<file path="src/rtl/hazard_pkg.sv">
// -----------------------------------------------------------------------------
// hazard_pkg
// Shared definitions for the RV32 5-stage hazard controller:
//   - forwarding mux select codes for the Execute-stage operand muxes
//   - stall-engine FSM state encoding
//   - bundled stall/flush control struct and a helper that returns the
//     "frozen pipeline" control word used during reset and when disabled
// -----------------------------------------------------------------------------
package hazard_pkg;

    localparam logic [1:0] FWD_RF  = 2'b00;
    localparam logic [1:0] FWD_WB  = 2'b01;
    localparam logic [1:0] FWD_MEM = 2'b10;

    typedef enum logic [1:0] {
        IDLE     = 2'd0,
        LD_STALL = 2'd1,
        MD_BUSY  = 2'd2
    } hz_state_t;

    typedef struct packed {
        logic stall_f;
        logic stall_d;
        logic stall_e;
        logic flush_d;
        logic flush_e;
    } hz_ctrl_t;

    // Front end held, Execute free-running, nothing flushed.
    function automatic hz_ctrl_t hz_frozen_ctrl();
        hz_ctrl_t c;
        c.stall_f = 1'b1;
        c.stall_d = 1'b1;
        c.stall_e = 1'b0;
        c.flush_d = 1'b0;
        c.flush_e = 1'b0;
        return c;
    endfunction

endpackage

</file>
<file path="src/rtl/hazard_fwd_sel.sv">
// -----------------------------------------------------------------------------
// hazard_fwd_sel
// Combinational forwarding selector for one Execute-stage source operand.
// Memory-stage result wins over Writeback-stage result; x0 is never forwarded.
// Ports:
//   rs          : source register index of the operand in Execute
//   rd_m, rd_w  : destination register indices in Memory / Writeback
//   reg_write_m : Memory-stage instruction writes the register file
//   reg_write_w : Writeback-stage instruction writes the register file
//   fwd         : operand mux select (FWD_RF / FWD_WB / FWD_MEM)
// -----------------------------------------------------------------------------
module hazard_fwd_sel
    import hazard_pkg::*;
#(
    parameter int REG_ADDR_W = 5
) (
    input  logic [REG_ADDR_W-1:0] rs,
    input  logic [REG_ADDR_W-1:0] rd_m,
    input  logic [REG_ADDR_W-1:0] rd_w,
    input  logic                  reg_write_m,
    input  logic                  reg_write_w,
    output logic [1:0]            fwd
);

    logic rs_nonzero;

    assign rs_nonzero = (rs != '0);

    always_comb begin
        fwd = FWD_RF;
        if (reg_write_m && (rd_m == rs) && rs_nonzero) begin
            fwd = FWD_MEM;
        end else if (reg_write_w && (rd_w == rs) && rs_nonzero) begin
            fwd = FWD_WB;
        end
    end

endmodule

</file>
<file path="src/rtl/hazard_ctrl_mc.sv">
// -----------------------------------------------------------------------------
// hazard_ctrl_mc
// Hazard controller for the 5-stage RV32 pipeline with a sequential stall
// engine (multi-cycle load-use bubbles, multi-cycle mul/div busy handshake),
// combinational operand forwarding and a saturating stall-cycle counter.
// Ports:
//   clk, rst           : clock (rising edge), synchronous active-high reset
//   en                 : global enable; low freezes all state
//   Rs1D, Rs2D         : Decode-stage source registers
//   Rs1E, Rs2E, RdE    : Execute-stage source / destination registers
//   RdM, RdW           : Memory / Writeback destination registers
//   RegWriteE/M/W      : per-stage register write enables
//   ResultSrcE0        : Execute-stage instruction is a load
//   PCSrcE             : taken branch / jump resolved in Execute
//   MulDivE            : multi-cycle mul/div occupies Execute
//   MulDivDone         : mul/div result valid this cycle
//   stall_clr          : clears stall_cnt
//   ForwardAE/BE       : Execute operand mux selects
//   StallF/D/E         : hold PC, IF/ID, ID/EX
//   FlushD/E           : bubble IF/ID, ID/EX
//   stall_cnt          : saturating count of front-end stall cycles
// -----------------------------------------------------------------------------
module hazard_ctrl_mc
    import hazard_pkg::*;
#(
    parameter int REG_ADDR_W        = 5,
    parameter int LOAD_STALL_CYCLES = 1,
    parameter int COUNT_W           = 32
) (
    input  logic                  clk,
    input  logic                  rst,
    input  logic                  en,
    input  logic [REG_ADDR_W-1:0] Rs1D,
    input  logic [REG_ADDR_W-1:0] Rs2D,
    input  logic [REG_ADDR_W-1:0] Rs1E,
    input  logic [REG_ADDR_W-1:0] Rs2E,
    input  logic [REG_ADDR_W-1:0] RdE,
    input  logic [REG_ADDR_W-1:0] RdM,
    input  logic [REG_ADDR_W-1:0] RdW,
    input  logic                  RegWriteE,
    input  logic                  RegWriteM,
    input  logic                  RegWriteW,
    input  logic                  ResultSrcE0,
    input  logic                  PCSrcE,
    input  logic                  MulDivE,
    input  logic                  MulDivDone,
    input  logic                  stall_clr,
    output logic [1:0]            ForwardAE,
    output logic [1:0]            ForwardBE,
    output logic                  StallF,
    output logic                  StallD,
    output logic                  StallE,
    output logic                  FlushD,
    output logic                  FlushE,
    output logic [COUNT_W-1:0]    stall_cnt
);

    // The first bubble is issued from IDLE, so the counter only tracks the rest.
    localparam logic [2:0] LCNT_INIT = 3'(LOAD_STALL_CYCLES - 1);

    hz_state_t          state;
    hz_state_t          state_n;
    logic [2:0]         lcnt;
    logic [2:0]         lcnt_n;
    hz_ctrl_t           eng;
    logic               lu;
    logic               redirect;
    logic [1:0]         fwd_a;
    logic [1:0]         fwd_b;

    hazard_fwd_sel #(.REG_ADDR_W(REG_ADDR_W)) u_fwd_a (
        .rs          (Rs1E),
        .rd_m        (RdM),
        .rd_w        (RdW),
        .reg_write_m (RegWriteM),
        .reg_write_w (RegWriteW),
        .fwd         (fwd_a)
    );

    hazard_fwd_sel #(.REG_ADDR_W(REG_ADDR_W)) u_fwd_b (
        .rs          (Rs2E),
        .rd_m        (RdM),
        .rd_w        (RdW),
        .reg_write_m (RegWriteM),
        .reg_write_w (RegWriteW),
        .fwd         (fwd_b)
    );

    assign lu = ResultSrcE0 && RegWriteE && (RdE != '0) &&
                ((Rs1D == RdE) || (Rs2D == RdE));

    // A redirect cannot coexist with a mul/div in Execute; if it ever does,
    // the mul/div handshake keeps ownership of the pipeline.
    assign redirect = PCSrcE && (state != MD_BUSY) && !MulDivE;

    // Next-state and stall-engine outputs
    always_comb begin
        state_n = state;
        lcnt_n  = lcnt;
        eng     = '0;
        case (state)
            IDLE: begin
                if (MulDivE && !MulDivDone) begin
                    eng.stall_f = 1'b1;
                    eng.stall_d = 1'b1;
                    eng.stall_e = 1'b1;
                    state_n     = MD_BUSY;
                end else if (lu) begin
                    eng.stall_f = 1'b1;
                    eng.stall_d = 1'b1;
                    eng.flush_e = 1'b1;
                    if (LOAD_STALL_CYCLES > 1) begin
                        lcnt_n  = LCNT_INIT;
                        state_n = LD_STALL;
                    end
                end
            end
            LD_STALL: begin
                eng.stall_f = 1'b1;
                eng.stall_d = 1'b1;
                eng.flush_e = 1'b1;
                lcnt_n      = lcnt - 3'd1;
                if (lcnt == 3'd1) begin
                    state_n = IDLE;
                end
            end
            MD_BUSY: begin
                if (MulDivDone) begin
                    state_n = IDLE;
                end else begin
                    eng.stall_f = 1'b1;
                    eng.stall_d = 1'b1;
                    eng.stall_e = 1'b1;
                end
            end
            default: begin
                state_n = IDLE;
                lcnt_n  = '0;
            end
        endcase

        // Redirect squashes the dependent instruction anyway, so any pending
        // load-use bubble (started or about to start) is dropped.
        if (redirect) begin
            eng.stall_f = 1'b0;
            eng.stall_d = 1'b0;
            eng.flush_d = 1'b1;
            eng.flush_e = 1'b1;
            state_n     = IDLE;
            lcnt_n      = '0;
        end
    end

    // Output stage: reset and disable override the engine with a frozen front end
    always_comb begin
        if (rst || !en) begin
            ForwardAE = FWD_RF;
            ForwardBE = FWD_RF;
            {StallF, StallD, StallE, FlushD, FlushE} = hz_frozen_ctrl();
        end else begin
            ForwardAE = fwd_a;
            ForwardBE = fwd_b;
            {StallF, StallD, StallE, FlushD, FlushE} = eng;
        end
    end

    // State, load-bubble counter and stall-cycle counter
    always_ff @(posedge clk) begin
        if (rst) begin
            state     <= IDLE;
            lcnt      <= '0;
            stall_cnt <= '0;
        end else if (en) begin
            state <= state_n;
            lcnt  <= lcnt_n;
            if (stall_clr) begin
                stall_cnt <= '0;
            end else if (eng.stall_f && (stall_cnt != '1)) begin
                stall_cnt <= stall_cnt + 1'b1;
            end
        end
    end

endmodule

</file>
<file path="config.mk">
export PLATFORM = ihp-sg13g2
export DESIGN_NAME = hazard_ctrl_mc
export DESIGN_NICKNAME = d
export VERILOG_FILES = /design/src/rtl/hazard_pkg.sv /design/src/rtl/hazard_fwd_sel.sv /design/src/rtl/hazard_ctrl_mc.sv
export SDC_FILE = /design/constraint.sdc
export NUM_CORES = 1
export LEC_CHECK = 0
export ABC_AREA = 1
export BUFFER_PORTS_ARGS = -buffer_cell sg13g2_buf_4
export CAP_MARGIN = 40
export CORE_ASPECT_RATIO = 0.6
export CORE_MARGIN = 20
export CORE_UTILIZATION = 45
export CTS_CLUSTER_DIAMETER = 200
export DETAILED_ROUTE_END_ITERATION = 16
export PLACE_DENSITY = 0.77
export SLEW_MARGIN = 30
export SYNTH_ARGS = -nofsm -noshare
export SYNTH_HDL_FRONTEND = slang
export SYNTH_SLANG_ARGS = --single-unit
</file>
<file path="constraint.sdc">
create_clock -name clk -period 2.3 [get_ports clk]
set_input_delay 0.23 -clock clk [delete_from_list [all_inputs] [get_ports clk]]
set_output_delay 0.23 -clock clk [all_outputs]
set_load 0.01 [all_outputs]
</file>
<file path="ihp-sg13g2_excerpts/config.mk">
# Excerpt of ihp-sg13g2/config.mk
# The design's config.mk overrides what is set with ?=.
export DONT_USE_CELLS += \
sg13g2_lgcp_1 \
sg13g2_sighold \
sg13g2_slgcp_1 \
sg13g2_dfrbp_2
export CORE_MARGIN ?= 17.5
export PLACE_DENSITY ?= 0.65
export MIN_ROUTING_LAYER    ?= Metal2
export MAX_ROUTING_LAYER    ?= Metal5
</file>
<file path="ihp-sg13g2_excerpts/tech.lef">
# Excerpt of ihp-sg13g2/lef/sg13g2_tech.lef
LAYER Metal2
  TYPE ROUTING ;
  DIRECTION VERTICAL ;
  PITCH 0.48 ;
  WIDTH 0.20 ;
END Metal2
LAYER Metal3
  TYPE ROUTING ;
  DIRECTION HORIZONTAL ;
  PITCH 0.42 ;
  WIDTH 0.20 ;
END Metal3
LAYER Metal4
  TYPE ROUTING ;
  DIRECTION VERTICAL ;
  PITCH 0.48 ;
  WIDTH 0.20 ;
END Metal4
LAYER Metal5
  TYPE ROUTING ;
  DIRECTION HORIZONTAL ;
  PITCH 0.42 ;
  WIDTH 0.20 ;
END Metal5
# Excerpt of ihp-sg13g2/lef/sg13g2_stdcell.lef
SITE CoreSite
  CLASS CORE ;
  SIZE 0.48 BY 3.78 ;
END CoreSite
</file>
<file path="ihp-sg13g2_excerpts/setRC.tcl">
# Excerpt of ihp-sg13g2/setRC.tcl
# Resistance in kohm and capacitance in pF, per um of wire. Final timing uses extracted values instead.
set_layer_rc -layer Metal2 -resistance 2.53519E-03 -capacitance 1.69121E-04
set_layer_rc -layer Metal3 -resistance 1.54329E-03 -capacitance 1.82832E-04
set_layer_rc -layer Metal4 -resistance 6.31424E-04 -capacitance 1.66454E-04
set_layer_rc -layer Metal5 -resistance 6.84051E-04 -capacitance 8.57431E-05
set_wire_rc -signal -resistance 2.07259E-03 -capacitance 1.73072E-04
set_wire_rc -clock -resistance 2.48603E-03 -capacitance 1.44812E-04
</file>
<file path="ihp-sg13g2_excerpts/cells.lib">
/* Excerpt of the cell library that the flow read, with its values unchanged. It holds, for a
   selection of cell families, the type with the most total area after synthesis of the first run.
   Some cells of the worst setup path after layout of the first run are included. Some of that
   path's arcs have their delay table, with only the index points near the path's slews and loads.
   Everything else is left out. */
/* ihp-sg13g2/lib/sg13g2_stdcell_typ_1p20V_25C.lib */
library (sg13g2_stdcell_typ_1p20V_25C) {
  delay_model : table_lookup;
  capacitive_load_unit (1,pf);
  leakage_power_unit : "1pW";
  time_unit : "1ns";
  voltage_unit : "1V";
  input_threshold_pct_fall : 50;
  input_threshold_pct_rise : 50;
  nom_temperature : 25;
  nom_voltage : 1.2;
  output_threshold_pct_fall : 50;
  output_threshold_pct_rise : 50;
  slew_lower_threshold_pct_fall : 20;
  slew_lower_threshold_pct_rise : 20;
  slew_upper_threshold_pct_fall : 80;
  slew_upper_threshold_pct_rise : 80;
  operating_conditions (sg13g2_stdcell_typ_1p20V_25C) {
    process : 1;
    temperature : 25;
    voltage : 1.2;
  }
  lu_table_template (TIMING_DELAY_7x7ds1) {
    variable_1 : input_net_transition;
    variable_2 : total_output_net_capacitance;
  }
  cell (sg13g2_buf_2) {
    area : 9.072;
    pin (X) {
      direction : "output";
      function : "A";
      timing () {
        related_pin : "A";
        timing_sense : positive_unate;
        timing_type : combinational;
        cell_fall (TIMING_DELAY_7x7ds1) {
          index_1 ("0.0186, 0.0966");
          index_2 ("0.001, 0.0468");
          values ( \
            "0.0610477, 0.122568", \
            "0.0973287, 0.160149" \
          );
        }
      }
    }
    pin (A) {
      direction : "input";
      capacitance : 0.00261926;
    }
  }
  cell (sg13g2_buf_8) {
    area : 23.5872;
    pin (X) {
      direction : "output";
      function : "A";
      timing () {
        related_pin : "A";
        timing_sense : positive_unate;
        timing_type : combinational;
        cell_fall (TIMING_DELAY_7x7ds1) {
          index_1 ("0.0186, 0.0966");
          index_2 ("0.001, 0.1872");
          values ( \
            "0.0630408, 0.128584", \
            "0.100198, 0.166951" \
          );
        }
      }
    }
    pin (A) {
      direction : "input";
      capacitance : 0.00856578;
    }
  }
  cell (sg13g2_dfrbpq_1) {
    area : 48.9888;
    cell_leakage_power : 510.516;
    pin (Q) {
      direction : "output";
      function : "IQ";
    }
    pin (CLK) {
      direction : "input";
      capacitance : 0.00276968;
    }
    pin (D) {
      direction : "input";
      capacitance : 0.00141962;
    }
    pin (RESET_B) {
      direction : "input";
      capacitance : 0.00508666;
    }
    ff (IQ,IQN) {
      clear : "RESET_B'";
      clocked_on : "CLK";
      next_state : "D";
    }
  }
  cell (sg13g2_dfrbpq_2) {
    area : 50.8032;
    pin (Q) {
      direction : "output";
      function : "IQ";
      timing () {
        related_pin : "CLK";
        timing_sense : non_unate;
        timing_type : rising_edge;
        cell_rise (TIMING_DELAY_7x7ds1) {
          index_1 ("0.0186, 0.0966");
          index_2 ("0.001, 0.0468");
          values ( \
            "0.167479, 0.239245", \
            "0.205028, 0.276785" \
          );
        }
      }
    }
    pin (CLK) {
      direction : "input";
      capacitance : 0.00277906;
    }
    pin (D) {
      direction : "input";
      capacitance : 0.00142328;
    }
    pin (RESET_B) {
      direction : "input";
      capacitance : 0.00513072;
    }
    ff (IQ,IQN) {
      clear : "RESET_B'";
      clocked_on : "CLK";
      next_state : "D";
    }
  }
  cell (sg13g2_inv_1) {
    area : 5.4432;
    cell_leakage_power : 63.0032;
    pin (Y) {
      direction : "output";
      function : "!(A)";
    }
    pin (A) {
      direction : "input";
      capacitance : 0.00286745;
    }
  }
  cell (sg13g2_nand2_2) {
    area : 10.8864;
    cell_leakage_power : 160.595;
    pin (Y) {
      direction : "output";
      function : "!(A*B)";
      timing () {
        related_pin : "A";
        timing_sense : negative_unate;
        timing_type : combinational;
        cell_fall (TIMING_DELAY_7x7ds1) {
          index_1 ("0.0186, 0.0966, 0.174");
          index_2 ("0.001, 0.0468, 0.078");
          values ( \
            "0.027759, 0.128487, 0.194985", \
            "0.0486642, 0.169885, 0.237191", \
            "0.0604594, 0.205843, 0.277278" \
          );
        }
      }
      timing () {
        related_pin : "B";
        timing_sense : negative_unate;
        timing_type : combinational;
        cell_fall (TIMING_DELAY_7x7ds1) {
          index_1 ("0.0186, 0.0966");
          index_2 ("0.001, 0.0468, 0.078");
          values ( \
            "0.0335398, 0.133185, 0.199677", \
            "0.0573555, 0.170153, 0.237361" \
          );
        }
      }
    }
    pin (A) {
      direction : "input";
      capacitance : 0.00559162;
    }
    pin (B) {
      direction : "input";
      capacitance : 0.00571313;
    }
  }
  cell (sg13g2_nor2_1) {
    area : 7.2576;
    cell_leakage_power : 82.9235;
    pin (Y) {
      direction : "output";
      function : "!(A+B)";
    }
    pin (A) {
      direction : "input";
      capacitance : 0.00304068;
    }
    pin (B) {
      direction : "input";
      capacitance : 0.00291906;
    }
  }
  cell (sg13g2_nor3_2) {
    area : 16.3296;
    pin (Y) {
      direction : "output";
      function : "!(A+B+C)";
      timing () {
        related_pin : "C";
        timing_sense : negative_unate;
        timing_type : combinational;
        cell_rise (TIMING_DELAY_7x7ds1) {
          index_1 ("0.0186, 0.0966, 0.174");
          index_2 ("0.001, 0.0468");
          values ( \
            "0.0462979, 0.253526", \
            "0.0695274, 0.282839", \
            "0.0837911, 0.313448" \
          );
        }
      }
    }
    pin (A) {
      direction : "input";
      capacitance : 0.00575969;
    }
    pin (B) {
      direction : "input";
      capacitance : 0.0057518;
    }
    pin (C) {
      direction : "input";
      capacitance : 0.00557185;
    }
  }
  cell (sg13g2_xnor2_1) {
    area : 14.5152;
    cell_leakage_power : 194.767;
    pin (Y) {
      direction : "output";
      function : "!(A^B)";
    }
    pin (A) {
      direction : "input";
      capacitance : 0.00562179;
    }
    pin (B) {
      direction : "input";
      capacitance : 0.00508831;
    }
  }
}
</file>
-- Cells and area after synthesis of the first run, for the excerpt's cell types
- cells by type (cell ; count ; area of all instances (µm²)):
    dfrbpq_1 ; 33 ; 1616.6
    nand2_2 ; 58 ; 631.4
    nor2_1 ; 53 ; 384.7
    inv_1 ; 62 ; 337.5
    xnor2_1 ; 12 ; 174.2
    buf_8 ; 7 ; 165.1
    nor3_2 ; 6 ; 98.0
    other types (18) ; 184 ; 1788.7
    all cells ; 415 ; 5196.1

-- Cell delays on the worst setup path of the routed design of the first run
Extracted parasitics: loads include the wires, and delays are computed at the effective capacitance, not at the whole load.
- path kind: reg-to-reg
- clock arrival at the launching flip-flop: 0.2249 ns
- arcs (cell ; pins ; edge in and out ; input wire delay (ns) ; slew at the input (ns) ; fanout ; load capacitance (pF) ; cell delay (ns) ; arrival at the output (ns)):
    dfrbpq_2 ; CLK -> Q ; rise -> rise ; 0.0000 ; 0.0422 ; 2 ; 0.0118 ; 0.1957 ; 0.4206
    nand2_2 ; B -> Y ; rise -> fall ; 0.0001 ; 0.0378 ; 2 ; 0.0103 ; 0.0603 ; 0.4811
    nor3_2 ; A -> Y ; fall -> rise ; 0.0001 ; 0.0441 ; 2 ; 0.0070 ; 0.1047 ; 0.5859
    nand4_1 ; A -> Y ; rise -> fall ; 0.0000 ; 0.0795 ; 2 ; 0.0112 ; 0.1613 ; 0.7473
    buf_1 ; A -> X ; fall -> fall ; 0.0002 ; 0.1574 ; 1 ; 0.0078 ; 0.1185 ; 0.8660
    nor3_2 ; C -> Y ; fall -> rise ; 0.0001 ; 0.0370 ; 2 ; 0.0107 ; 0.0958 ; 0.9620
    nand4_1 ; A -> Y ; rise -> fall ; 0.0002 ; 0.1019 ; 2 ; 0.0092 ; 0.1531 ; 1.1152
    nor3_2 ; C -> Y ; fall -> rise ; 0.0001 ; 0.1398 ; 2 ; 0.0075 ; 0.1092 ; 1.2246
    nand4_1 ; A -> Y ; rise -> fall ; 0.0000 ; 0.0986 ; 2 ; 0.0096 ; 0.1552 ; 1.3798
    nor3_2 ; C -> Y ; fall -> rise ; 0.0001 ; 0.1429 ; 2 ; 0.0073 ; 0.1087 ; 1.4886
    nand4_1 ; A -> Y ; rise -> fall ; 0.0000 ; 0.0976 ; 2 ; 0.0104 ; 0.1614 ; 1.6501
    nor3_2 ; C -> Y ; fall -> rise ; 0.0001 ; 0.1505 ; 2 ; 0.0078 ; 0.1128 ; 1.7630
    nand3_1 ; A -> Y ; rise -> fall ; 0.0000 ; 0.1014 ; 2 ; 0.0109 ; 0.1363 ; 1.8994
    nor3_2 ; C -> Y ; fall -> rise ; 0.0001 ; 0.1208 ; 2 ; 0.0083 ; 0.1088 ; 2.0083
    nand3_1 ; A -> Y ; rise -> fall ; 0.0001 ; 0.0999 ; 1 ; 0.0071 ; 0.1102 ; 2.1186
    nand2_2 ; A -> Y ; fall -> rise ; 0.0001 ; 0.0903 ; 2 ; 0.0089 ; 0.0528 ; 2.1714
    nand2_2 ; A -> Y ; rise -> fall ; 0.0000 ; 0.0408 ; 3 ; 0.0199 ; 0.0775 ; 2.2490
    buf_4 ; A -> X ; fall -> fall ; 0.0002 ; 0.0768 ; 1 ; 0.0111 ; 0.0974 ; 2.3466
    buf_8 ; A -> X ; fall -> fall ; 0.0001 ; 0.0253 ; 8 ; 0.0496 ; 0.0831 ; 2.4298
    buf_2 ; A -> X ; fall -> fall ; 0.0002 ; 0.0330 ; 2 ; 0.0140 ; 0.0852 ; 2.5152
    nor2_2 ; B -> Y ; fall -> rise ; 0.0002 ; 0.0339 ; 1 ; 0.0073 ; 0.0550 ; 2.5704
    nor2_2 ; A -> Y ; rise -> fall ; 0.0000 ; 0.0497 ; 1 ; 0.0048 ; 0.0394 ; 2.6099
- arrival: 2.6099 ns
- data required time: 2.4148 ns
- path slack: -0.1952 ns

==> results.md, run 1 <==
## Setup path
- **start of the worst register-to-register path** stall_cnt[1]$_SDFFE_PP0P_
- **most prevalent standard cell on the critical path** nor3_2
- **highest fanout seen on the critical path** 8
- **length in cells of the worst reg-to-reg path** 21
- **Worst Setup Start Kind** flip-flop
- **endpoint arrival time on the critical path** 2.61 ns
- **combined buffer and inverter count along the critical path** 4
- **series of cell instances along the critical path** nand2_2, nor3_2, nand4_1, buf_1, nor3_2, nand4_1, nor3_2, nand4_1, nor3_2, nand4_1, nor3_2, nand3_1, nor3_2, nand3_1, nand2_2, nand2_2, buf_4, buf_8, buf_2, nor2_2, nor2_2
- **timing startpoint of the critical path** stall_cnt[1]$_SDFFE_PP0P_
- **type of the worst setup path** flip-flop to flip-flop
- **Critical Path End Type** flip-flop
- **kind of cell adding the most delay to the critical path** simple AND/OR/NAND/NOR gates
- **CP required** 2.41 ns
- **Worst R2R Setup Slack** -0.20 ns
- **CP max stage cell** dfrbpq_2
- **highest cell delay on the worst timing path** 0.20 ns
- **reg2reg end** stall_cnt[7]$_SDFFE_PP0P_

## Floorplan
- **area of the die** 22,000 um2
- **core area** 11,000 um2
- **Initial Utilization** 47.4%
- **# rows** 21
- **total number of tap cells** 0
- **I/O pin total** 87
- **Die Ht** 123 um
- **die outline width** 179 um

## STA
- **Worst Slack Setup Final** -0.195 ns
- **final count of hold timing violations** 0
- **RSZ-0062 raised after global routing** true
- **minimum clock period** 2.50 ns
- **Final Max Slew Viols** 0
- **count of final setup violators** 32
- **Clock Skews** 0.00562 ns
- **Min Hold Slack** 0.153 ns
- **tightest slew margin relative to the limit** 87.4%
- **period utilisation layout** 108%
- **pins over their fanout limit** 0
- **Worst Tran Pin Value** 0.317 ns
- **Max Freq** 0.401 GHz

## Layout
- **final cell count without fillers** 641
- **highest-count cells in the layout ignoring fill and taps** 99 x buf_4, 92 x buf_1, 65 x inv_1
- **ratio of cells with drive above 1 in the final layout** 33.5%
- **area growth from synthesis to layout** 45.7%
- **number of antenna cells inserted** 0
- **total non-filler cell area in the finished layout** 7570 um2
- **number of nets in the final layout** 682
- **most frequent standard cell in the layout excluding fill and tap cells** buf_4

## Clock tree
- **# hold bufs at CTS** 0
- **clock latency on the worst-skew pair** 0.23 ns
- **CTS tree** done
- **Worst-path clk slew** 0.04 ns
- **Max Buffers Root-to-Sink** 2
- **# H-tree levels** 3
- **Num CTS Buffers** 9
- **buffer type at the clock tree root** buf_4
- **CTS sink count** 33

## Global routing
- **vias in the first global route** 3,550
- **total routing usage reported by global routing** 8.84%
- **first-pass GRT wire length** 22,500 um
- **number of antenna violations at the first check in global routing** 0
- **largest net degree at the start of global routing** 9
- **total overflow reported by the global router** 0

## Detailed routing
- **iteration count of the initial detailed-routing pass** 5
- **initial detailed-routing violation count** 172
- **routed wirelength normalized by instance count** 22.1 um
- **final routed DRC violation total** 0
- **Total Routed Length** 14,200 um
- **overall via count from detail_route** 3,442
- **remaining antenna violation count** 0
- **Avg Vias per Cell** 5.37

## Yosys
- **synthesized area per cell** 12.5 um2
- **top cells by area, synth** dfrbpq_1 31%, nand2_2 12%, nor2_1 7.4%
- **Seq cells post-synth** 33
- **mux cell area share after synthesis** 0%
- **Synth Cell Area** 5200 um2
- **simple-gate share of the synthesized area** 46.0%
- **warnings from Yosys** 1
- **compound-cell area share of the yosys netlist** 5.58%
- **Unique masters post-synth** 25
- **post-synthesis instance total** 415
- **share of the synthesized area in the top cell type** 31.1%
- **Yosys top cell by area** dfrbpq_1
- **commonest register cell after synthesis** dfrbpq_1
- **sequential fraction of the synthesis area** 31.1%
- **area share of xor/xnor cells in the synthesized design** 4.19%
- **combinational family with the most area after synthesis** simple AND/OR/NAND/NOR gates

## Placement
- **Detailed Place HPWL** 10,400 um
- **quantity of I/O buffers inserted on ports** 86
- **total cell area at the placement stage** 6680 um2
- **GP Congestion** 0.490
- **pre-CTS WS** -0.0512 ns
- **number of instances in the placed design** 552

## Worst hold path
- **Worst Hold Depth** 2
- **Worst Hold Path EP** stall_cnt[30]$_SDFFE_PP0P_
- **startpoint of the lowest-slack hold path** rst
- **path type of the worst min-delay path** primary input to flip-flop

## Power
- **Pwr per Cell Area** 200 nW/um2
- **maximum VDD drop** 5.75 mV
- **Total Power** 1.51 mW
- **Leak** 270 nW

## Run status
- **failing checks** negative setup slack
- **result of the run** finished with violations

## Flow run
- **max_cap viols** 0

[cells in the mapped netlist (3+ instances only)]
master and instances:
nand2b_1 9, inv_1 62, nor3_2 6, o21ai_1 5, xnor2_1 12, nand3_1 35
nand2_2 58, nand2_1 49, nor2_1 53, nor3_1 10, nor2_2 22, and2_1 4
buf_8 7, dfrbpq_1 33, xor2_1 3, a22oi_1 9, nand4_1 11, buf_1 4
buf_16 3, a21oi_1 13
[worst max-delay path by stage]
stage / endpoint / slack, ns / depth (start not counted)
after floorplan: stall_cnt[17]$_SDFFE_PP0P_ / -0.18 / 20
after global placement: stall_cnt[7]$_SDFFE_PP0P_ / 0.06 / 19
after detailed placement: stall_cnt[1]$_SDFFE_PP0P_ / -0.05 / 20
after CTS: stall_cnt[1]$_SDFFE_PP0P_ / -0.05 / 20
after global routing: stall_cnt[1]$_SDFFE_PP0P_ / -0.45 / 21
final: stall_cnt[7]$_SDFFE_PP0P_ / -0.20 / 21
[area by class of cell]
class	instances	area, um2
timing repair buffer	192	2250
inverter	63	352
tie	33	240
clock buffer	9	131
fill	548	3400
multi-input combinational	304	2950
clock inverter	7	38.1
sequential	33	1620
[per-stage QoR]
step | utilization (%) | TNS (ns)
after global placement | 60.9 | 0
after floorplan | - | -5.53
after detailed placement | 60.9 | -0.708
after global routing | 69.0 | -13.23
after CTS | 68.4 | -0.753
final | 69.0 | -5.54
[metal layers]
metal	track usage [%]	vias to the layer above	wire (um)
Metal1	-	1749	-
Metal2	22.4	1517	7550
Metal5	0	-	25
Metal3	13.3	170	5690
Metal4	0.706	6	885
[what timing repair did]
action | 4_1_cts | 5_1_grt
setup buffers | 76 | 6
setup endpoints to repair | 30 | 32
pin swaps | 0 | 5
gates resized for setup | 8 | 20
[worst reg2reg max path: cells and delay by family, from the launching register on]
kind                   cells  stage delay (ns)
flip-flops                 1             0.20
AND/OR/NAND/NOR           17             1.81
buffers and inverters      4             0.39
[power by group]
| part | switching [mW] | internal (mW) |
|---|---|---|
| clock | 0.153 | 0.152 |
| combinational | 0.177 | 0.180 |
| sequential | 0.0282 | 0.823 |
| total | 0.358 | 1.16 |
[registers in the layout, summed over array words and instances, names as in the netlist]
signal / cells
stall_cnt: 32
state: 1
[cells by family after synthesis]
logic type,count (synthesis)
other,1
buffers and inverters,77
flip-flops,33
XOR/XNOR,15
AO/OA/AOI/OAI,29
AND/OR/NAND/NOR,260
(Power assumes the default switching activity.)
==> inputs of run 2 (changes only) <==
Settings changed: PLACE_DENSITY 0.77 to 0.74.
Clock period 2.3 ns to 2.9 ns, I/O delays scaled along.
==> results.md, run 2 (synthesis results as in run 1) <==
## Run status
- **result of the run** complete, no violations

## Clock tree
- **CTS sink count** 33
- **# H-tree levels** 3
- **buffer type at the clock tree root** buf_4
- **Max Buffers Root-to-Sink** 2
- **clock latency on the worst-skew pair** 0.23 ns
- **CTS tree** done
- **Worst-path clk slew** 0.04 ns
- **Num CTS Buffers** 9

## Detailed routing
- **routed wirelength normalized by instance count** 21.6 um
- **remaining antenna violation count** 0
- **Total Routed Length** 12,300 um
- **final routed DRC violation total** 0
- **iteration count of the initial detailed-routing pass** 4
- **overall via count from detail_route** 2,989
- **Avg Vias per Cell** 5.26
- **initial detailed-routing violation count** 114

## Global routing
- **busiest metal layer after global routing** Metal2
- **first-pass GRT wire length** 19,200 um
- **number of antenna violations at the first check in global routing** 0
- **GRT Metal3 Usage** 12.7%
- **total routing usage reported by global routing** 7.55%
- **vias in the first global route** 3,127
- **total overflow reported by the global router** 0
- **Metal4 track demand over resource** 0.0202%
- **Metal2 Usage GRT** 18.0%
- **largest net degree at the start of global routing** 9

## Layout
- **final cell count without fillers** 568
- **most frequent standard cell in the layout excluding fill and tap cells** buf_4
- **Final Core Density** 62.3%
- **ratio of cells with drive above 1 in the final layout** 34.3%
- **Largest register FFs** 32
- **number of antenna cells inserted** 0
- **most flop-heavy register** stall_cnt
- **number of nets in the final layout** 609
- **largest registers ranked by flip-flop count** stall_cnt x32, state x1
- **number of filler instances in the final layout** 599
- **area growth from synthesis to layout** 31.5%
- **total non-filler cell area in the finished layout** 6830 um2
- **highest-count cells in the layout ignoring fill and taps** 102 x buf_4, 69 x inv_1, 58 x nand2_2

## STA
- **Worst Tran Pin Value** 0.305 ns
- **tightest slew margin relative to the limit** 87.9%
- **count of final setup violators** 0
- **minimum clock period** 2.73 ns
- **Setup TNS Final** 0 ns
- **Final Max Slew Viols** 0
- **Min Hold Slack** 0.205 ns
- **Worst Slack Setup Final** 0.167 ns
- **pins over their fanout limit** 0
- **Max Freq** 0.366 GHz
- **final count of hold timing violations** 0
- **period utilisation layout** 94.2%
- **Clock Skews** 0.00570 ns

## Floorplan
- **total number of tap cells** 0
- **Die Ht** 123 um
- **die outline width** 179 um
- **Initial Utilization** 47.4%
- **area of the die** 22,000 um2
- **# rows** 21
- **I/O pin total** 87
- **core area** 11,000 um2

## Placement
- **total cell area at the placement stage** 6510 um2
- **number of instances in the placed design** 540
- **GP Congestion** 0.484
- **Detailed Place HPWL** 10,200 um
- **pre-CTS WS** 0.0722 ns
- **quantity of I/O buffers inserted on ports** 86

## Power
- **Leak** 304 nW
- **maximum VDD drop** 6.26 mV
- **Pwr per Cell Area** 172 nW/um2
- **Total Power** 1.17 mW

## Setup path
- **Critical Path End Type** flip-flop
- **CP required** 3.01 ns
- **type of the worst setup path** flip-flop to flip-flop
- **Worst Setup Start Kind** flip-flop
- **endpoint arrival time on the critical path** 2.84 ns
- **highest fanout seen on the critical path** 8

## Flow run
- **max_cap viols** 0

## Worst hold path
- **path type of the worst min-delay path** primary input to flip-flop

-- run 2: routing by layer --
metal	vias to the layer above	wire (um)	part of all wire (%)
Metal4	0	354	2.9
Metal1	1601	-	-
Metal3	70	5460	44
Metal5	-	0	0
Metal2	1318	6470	53
-- run 2: area by class of cell --
cell class | count | area [um2] | share of cell area, %
clock inverters | 7 | 38.1 | 0.558
repair buffers | 119 | 1560 | 22.8
flip-flops and latches | 33 | 1620 | 23.7
tie cells | 33 | 240 | 3.51
multi-input cells | 304 | 2900 | 42.4
inverters | 63 | 345 | 5.05
clock buffers | 9 | 131 | 1.91
-- run 2: power breakdown --
part / switching [mW] / internal (mW)
Sequential: 0.0230 / 0.653
Combinational: 0.127 / 0.123
Clock: 0.125 / 0.121
Total: 0.275 / 0.897
-- run 2: critical path, cell delays in order (launching register included) --
cell	delay, ns
dfrbpq_2	0.21
nand2_2	0.09
nor3_2	0.10
nand4_1	0.17
nor3_2	0.15
nand4_1	0.18
nor3_2	0.13
nand4_1	0.16
nor3_2	0.13
nand4_1	0.18
nor3_2	0.15
nand3_1	0.18
nor3_2	0.15
nand3_1	0.12
nand2_2	0.07
nand2_2	0.08
buf_8	0.11
buf_4	0.10
nand2_2	0.04
nand2_2	0.04
nor2_1	0.06
-- run 2: path summary, 6_finish.rpt --
check,cells after the start,from,slack (ns),end
worst min register to register,2,stall_cnt[31]$_SDFFE_PP0P_,0.33,stall_cnt[31]$_SDFFE_PP0P_
worst min-delay path,2,rst,0.20,stall_cnt[30]$_SDFFE_PP0P_
worst max register to register,20,stall_cnt[0]$_SDFFE_PP0P_,0.17,stall_cnt[11]$_SDFFE_PP0P_
worst max-delay path,20,stall_cnt[0]$_SDFFE_PP0P_,0.17,stall_cnt[11]$_SDFFE_PP0P_
-- run 2: timing repair --
action / 4_1_cts / 5_1_grt
hold buffers: 0 / 0
gates resized for setup: 0 / 16
setup buffers: 0 / 12
endpoints found under the setup margin: 0 / 31
==> inputs of run 3 (changes only) <==
Settings changed: CORE_ASPECT_RATIO 0.6 to default.
==> results.md, run 3 (synthesis results as in run 1) <==
## Run status
- **result of the run** complete, no violations

## Detailed routing
- **Total Routed Length** 11,400 um
- **routed wirelength normalized by instance count** 19.9 um
- **remaining antenna violation count** 0
- **iteration count of the initial detailed-routing pass** 4
- **Avg Vias per Cell** 5.02
- **wire length on Metal3** 4420 um
- **final routed DRC violation total** 0
- **initial detailed-routing violation count** 145
- **routed wire length on Metal4** 407 um
- **Metal2 Routed Length** 6530 um
- **overall via count from detail_route** 2,874

## STA
- **RSZ-0062 raised after global routing** true
- **Setup TNS Final** 0 ns
- **Min Hold Slack** 0.212 ns
- **count of final setup violators** 0
- **pins over their fanout limit** 0
- **Worst Tran Pin Value** 0.257 ns
- **Max Freq** 0.370 GHz
- **period utilisation layout** 93.3%
- **final count of hold timing violations** 0
- **Final Max Slew Viols** 0
- **tightest slew margin relative to the limit** 89.7%
- **Worst Slack Setup Final** 0.194 ns
- **Clock Skews** 0.00545 ns
- **minimum clock period** 2.71 ns

## Clock tree
- **CTS sink count** 33
- **Max Buffers Root-to-Sink** 2
- **Worst-path clk slew** 0.04 ns
- **CTS tree** done
- **buffer type at the clock tree root** buf_4
- **clock latency on the worst-skew pair** 0.23 ns
- **# hold bufs at CTS** 0
- **Num CTS Buffers** 9
- **# H-tree levels** 3

## Placement
- **Detailed Place HPWL** 9450 um
- **total cell area at the placement stage** 6510 um2
- **GP Congestion** 0.532
- **quantity of I/O buffers inserted on ports** 86
- **pre-CTS WS** 0.159 ns

## Setup path
- **Worst Setup Start Kind** flip-flop
- **CP required** 3.01 ns
- **length in cells of the worst reg-to-reg path** 20
- **Critical Path End Type** flip-flop
- **type of the worst setup path** flip-flop to flip-flop
- **timing startpoint of the critical path** stall_cnt[0]$_SDFFE_PP0P_
- **highest fanout seen on the critical path** 6
- **endpoint arrival time on the critical path** 2.82 ns
- **Worst R2R Setup Slack** 0.19 ns
- **reg2reg end** stall_cnt[18]$_SDFFE_PP0P_
- **start of the worst register-to-register path** stall_cnt[0]$_SDFFE_PP0P_

## Power
- **Leak** 288 nW
- **Pwr per Cell Area** 170 nW/um2
- **maximum VDD drop** 3.43 mV

## Global routing
- **number of antenna violations at the first check in global routing** 0
- **total overflow reported by the global router** 0
- **vias in the first global route** 2,839
- **first-pass GRT wire length** 17,800 um
- **total routing usage reported by global routing** 7.26%
- **largest net degree at the start of global routing** 9

## Floorplan
- **total number of tap cells** 0
- **# rows** 27
- **area of the die** 21,700 um2
- **Die Ht** 147 um
- **die outline width** 147 um
- **Initial Utilization** 47.6%
- **I/O pin total** 87
- **core area** 10,900 um2

## Flow run
- **max_cap viols** 0

## Layout
- **highest-count cells in the layout ignoring fill and taps** 99 x buf_4, 69 x inv_1, 58 x nand2_2
- **number of antenna cells inserted** 0
- **most frequent standard cell in the layout excluding fill and tap cells** buf_4
- **total non-filler cell area in the finished layout** 6860 um2
- **most flop-heavy register** stall_cnt
- **area growth from synthesis to layout** 32.0%
- **Largest register FFs** 32
- **number of nets in the final layout** 613
- **ratio of cells with drive above 1 in the final layout** 34.1%
- **largest registers ranked by flip-flop count** stall_cnt x32, state x1

## Worst hold path
- **startpoint of the lowest-slack hold path** rst
- **Worst Hold Path EP** stall_cnt[29]$_SDFFE_PP0P_
- **path type of the worst min-delay path** primary input to flip-flop
- **Worst Hold Depth** 2

-- run 3: worst max-delay path by stage --
stage / end / slack, ns / cells past startpoint
6_report: stall_cnt[18]$_SDFFE_PP0P_ / 0.19 / 20
5_1_grt: stall_cnt[18]$_SDFFE_PP0P_ / -0.03 / 20
4_1_cts: stall_cnt[18]$_SDFFE_PP0P_ / 0.13 / 20
3_5_place_dp: stall_cnt[19]$_SDFFE_PP0P_ / 0.16 / 20
3_3_place_gp: stall_cnt[20]$_SDFFE_PP0P_ / 0.28 / 20
2_1_floorplan: stall_cnt[17]$_SDFFE_PP0P_ / 0.38 / 20
-- run 3: what timing repair did --
item	4_1_cts	5_1_grt
endpoints found under the setup margin	0	27
resized for setup	0	19
setup buffers	0	16
-- run 3: power breakdown --
part / switching, mW / internal [mW]
clock network: 0.122 / 0.121
registers: 0.0218 / 0.653
logic: 0.125 / 0.124
total: 0.269 / 0.898
-- run 3: through the flow --
step           cells  utilization (%)  total power, mW
2_1_floorplan    447                -            0.832
3_3_place_gp     540             59.6            0.914
3_5_place_dp     540             59.6            0.920
4_1_cts          556             61.1             1.16
5_1_grt          572             62.8             1.22
6_report         572             62.8             1.17
-- run 3: area by class of cell --
cell class	count	area [um2]
clock buffer	9	131
clock inverter	7	38.1
fill	649	4060
inverter	63	345
multi-input combinational	304	2900
sequential	33	1620
tie	33	240
timing repair buffer	123	1590
-- run 3: routing by layer --
layer / share of wire (%) / track usage [%] / up-vias
Metal5: 0 / 0 / -
Metal4: 3.6 / 0.256 / 0
Metal3: 39 / 10.6 / 62
Metal2: 57 / 19.2 / 1205
Metal1: - / - / 1607
-- run 3: critical path, stage by stage, from the launching register on --
cell and delay [ns]:
dfrbpq_2 0.20, nand2_2 0.08, nor3_2 0.13, nand4_1 0.16
nor3_2 0.13, nand4_1 0.16, nor3_2 0.14, nand4_1 0.15
nor3_2 0.13, nand4_1 0.16, nor3_2 0.15, nand3_1 0.18
nor3_2 0.14, nand3_1 0.13, nand2_2 0.07, nand2_2 0.12
buf_8 0.12, buf_4 0.09, nand2_2 0.04, nand2_2 0.05
nor2_2 0.05
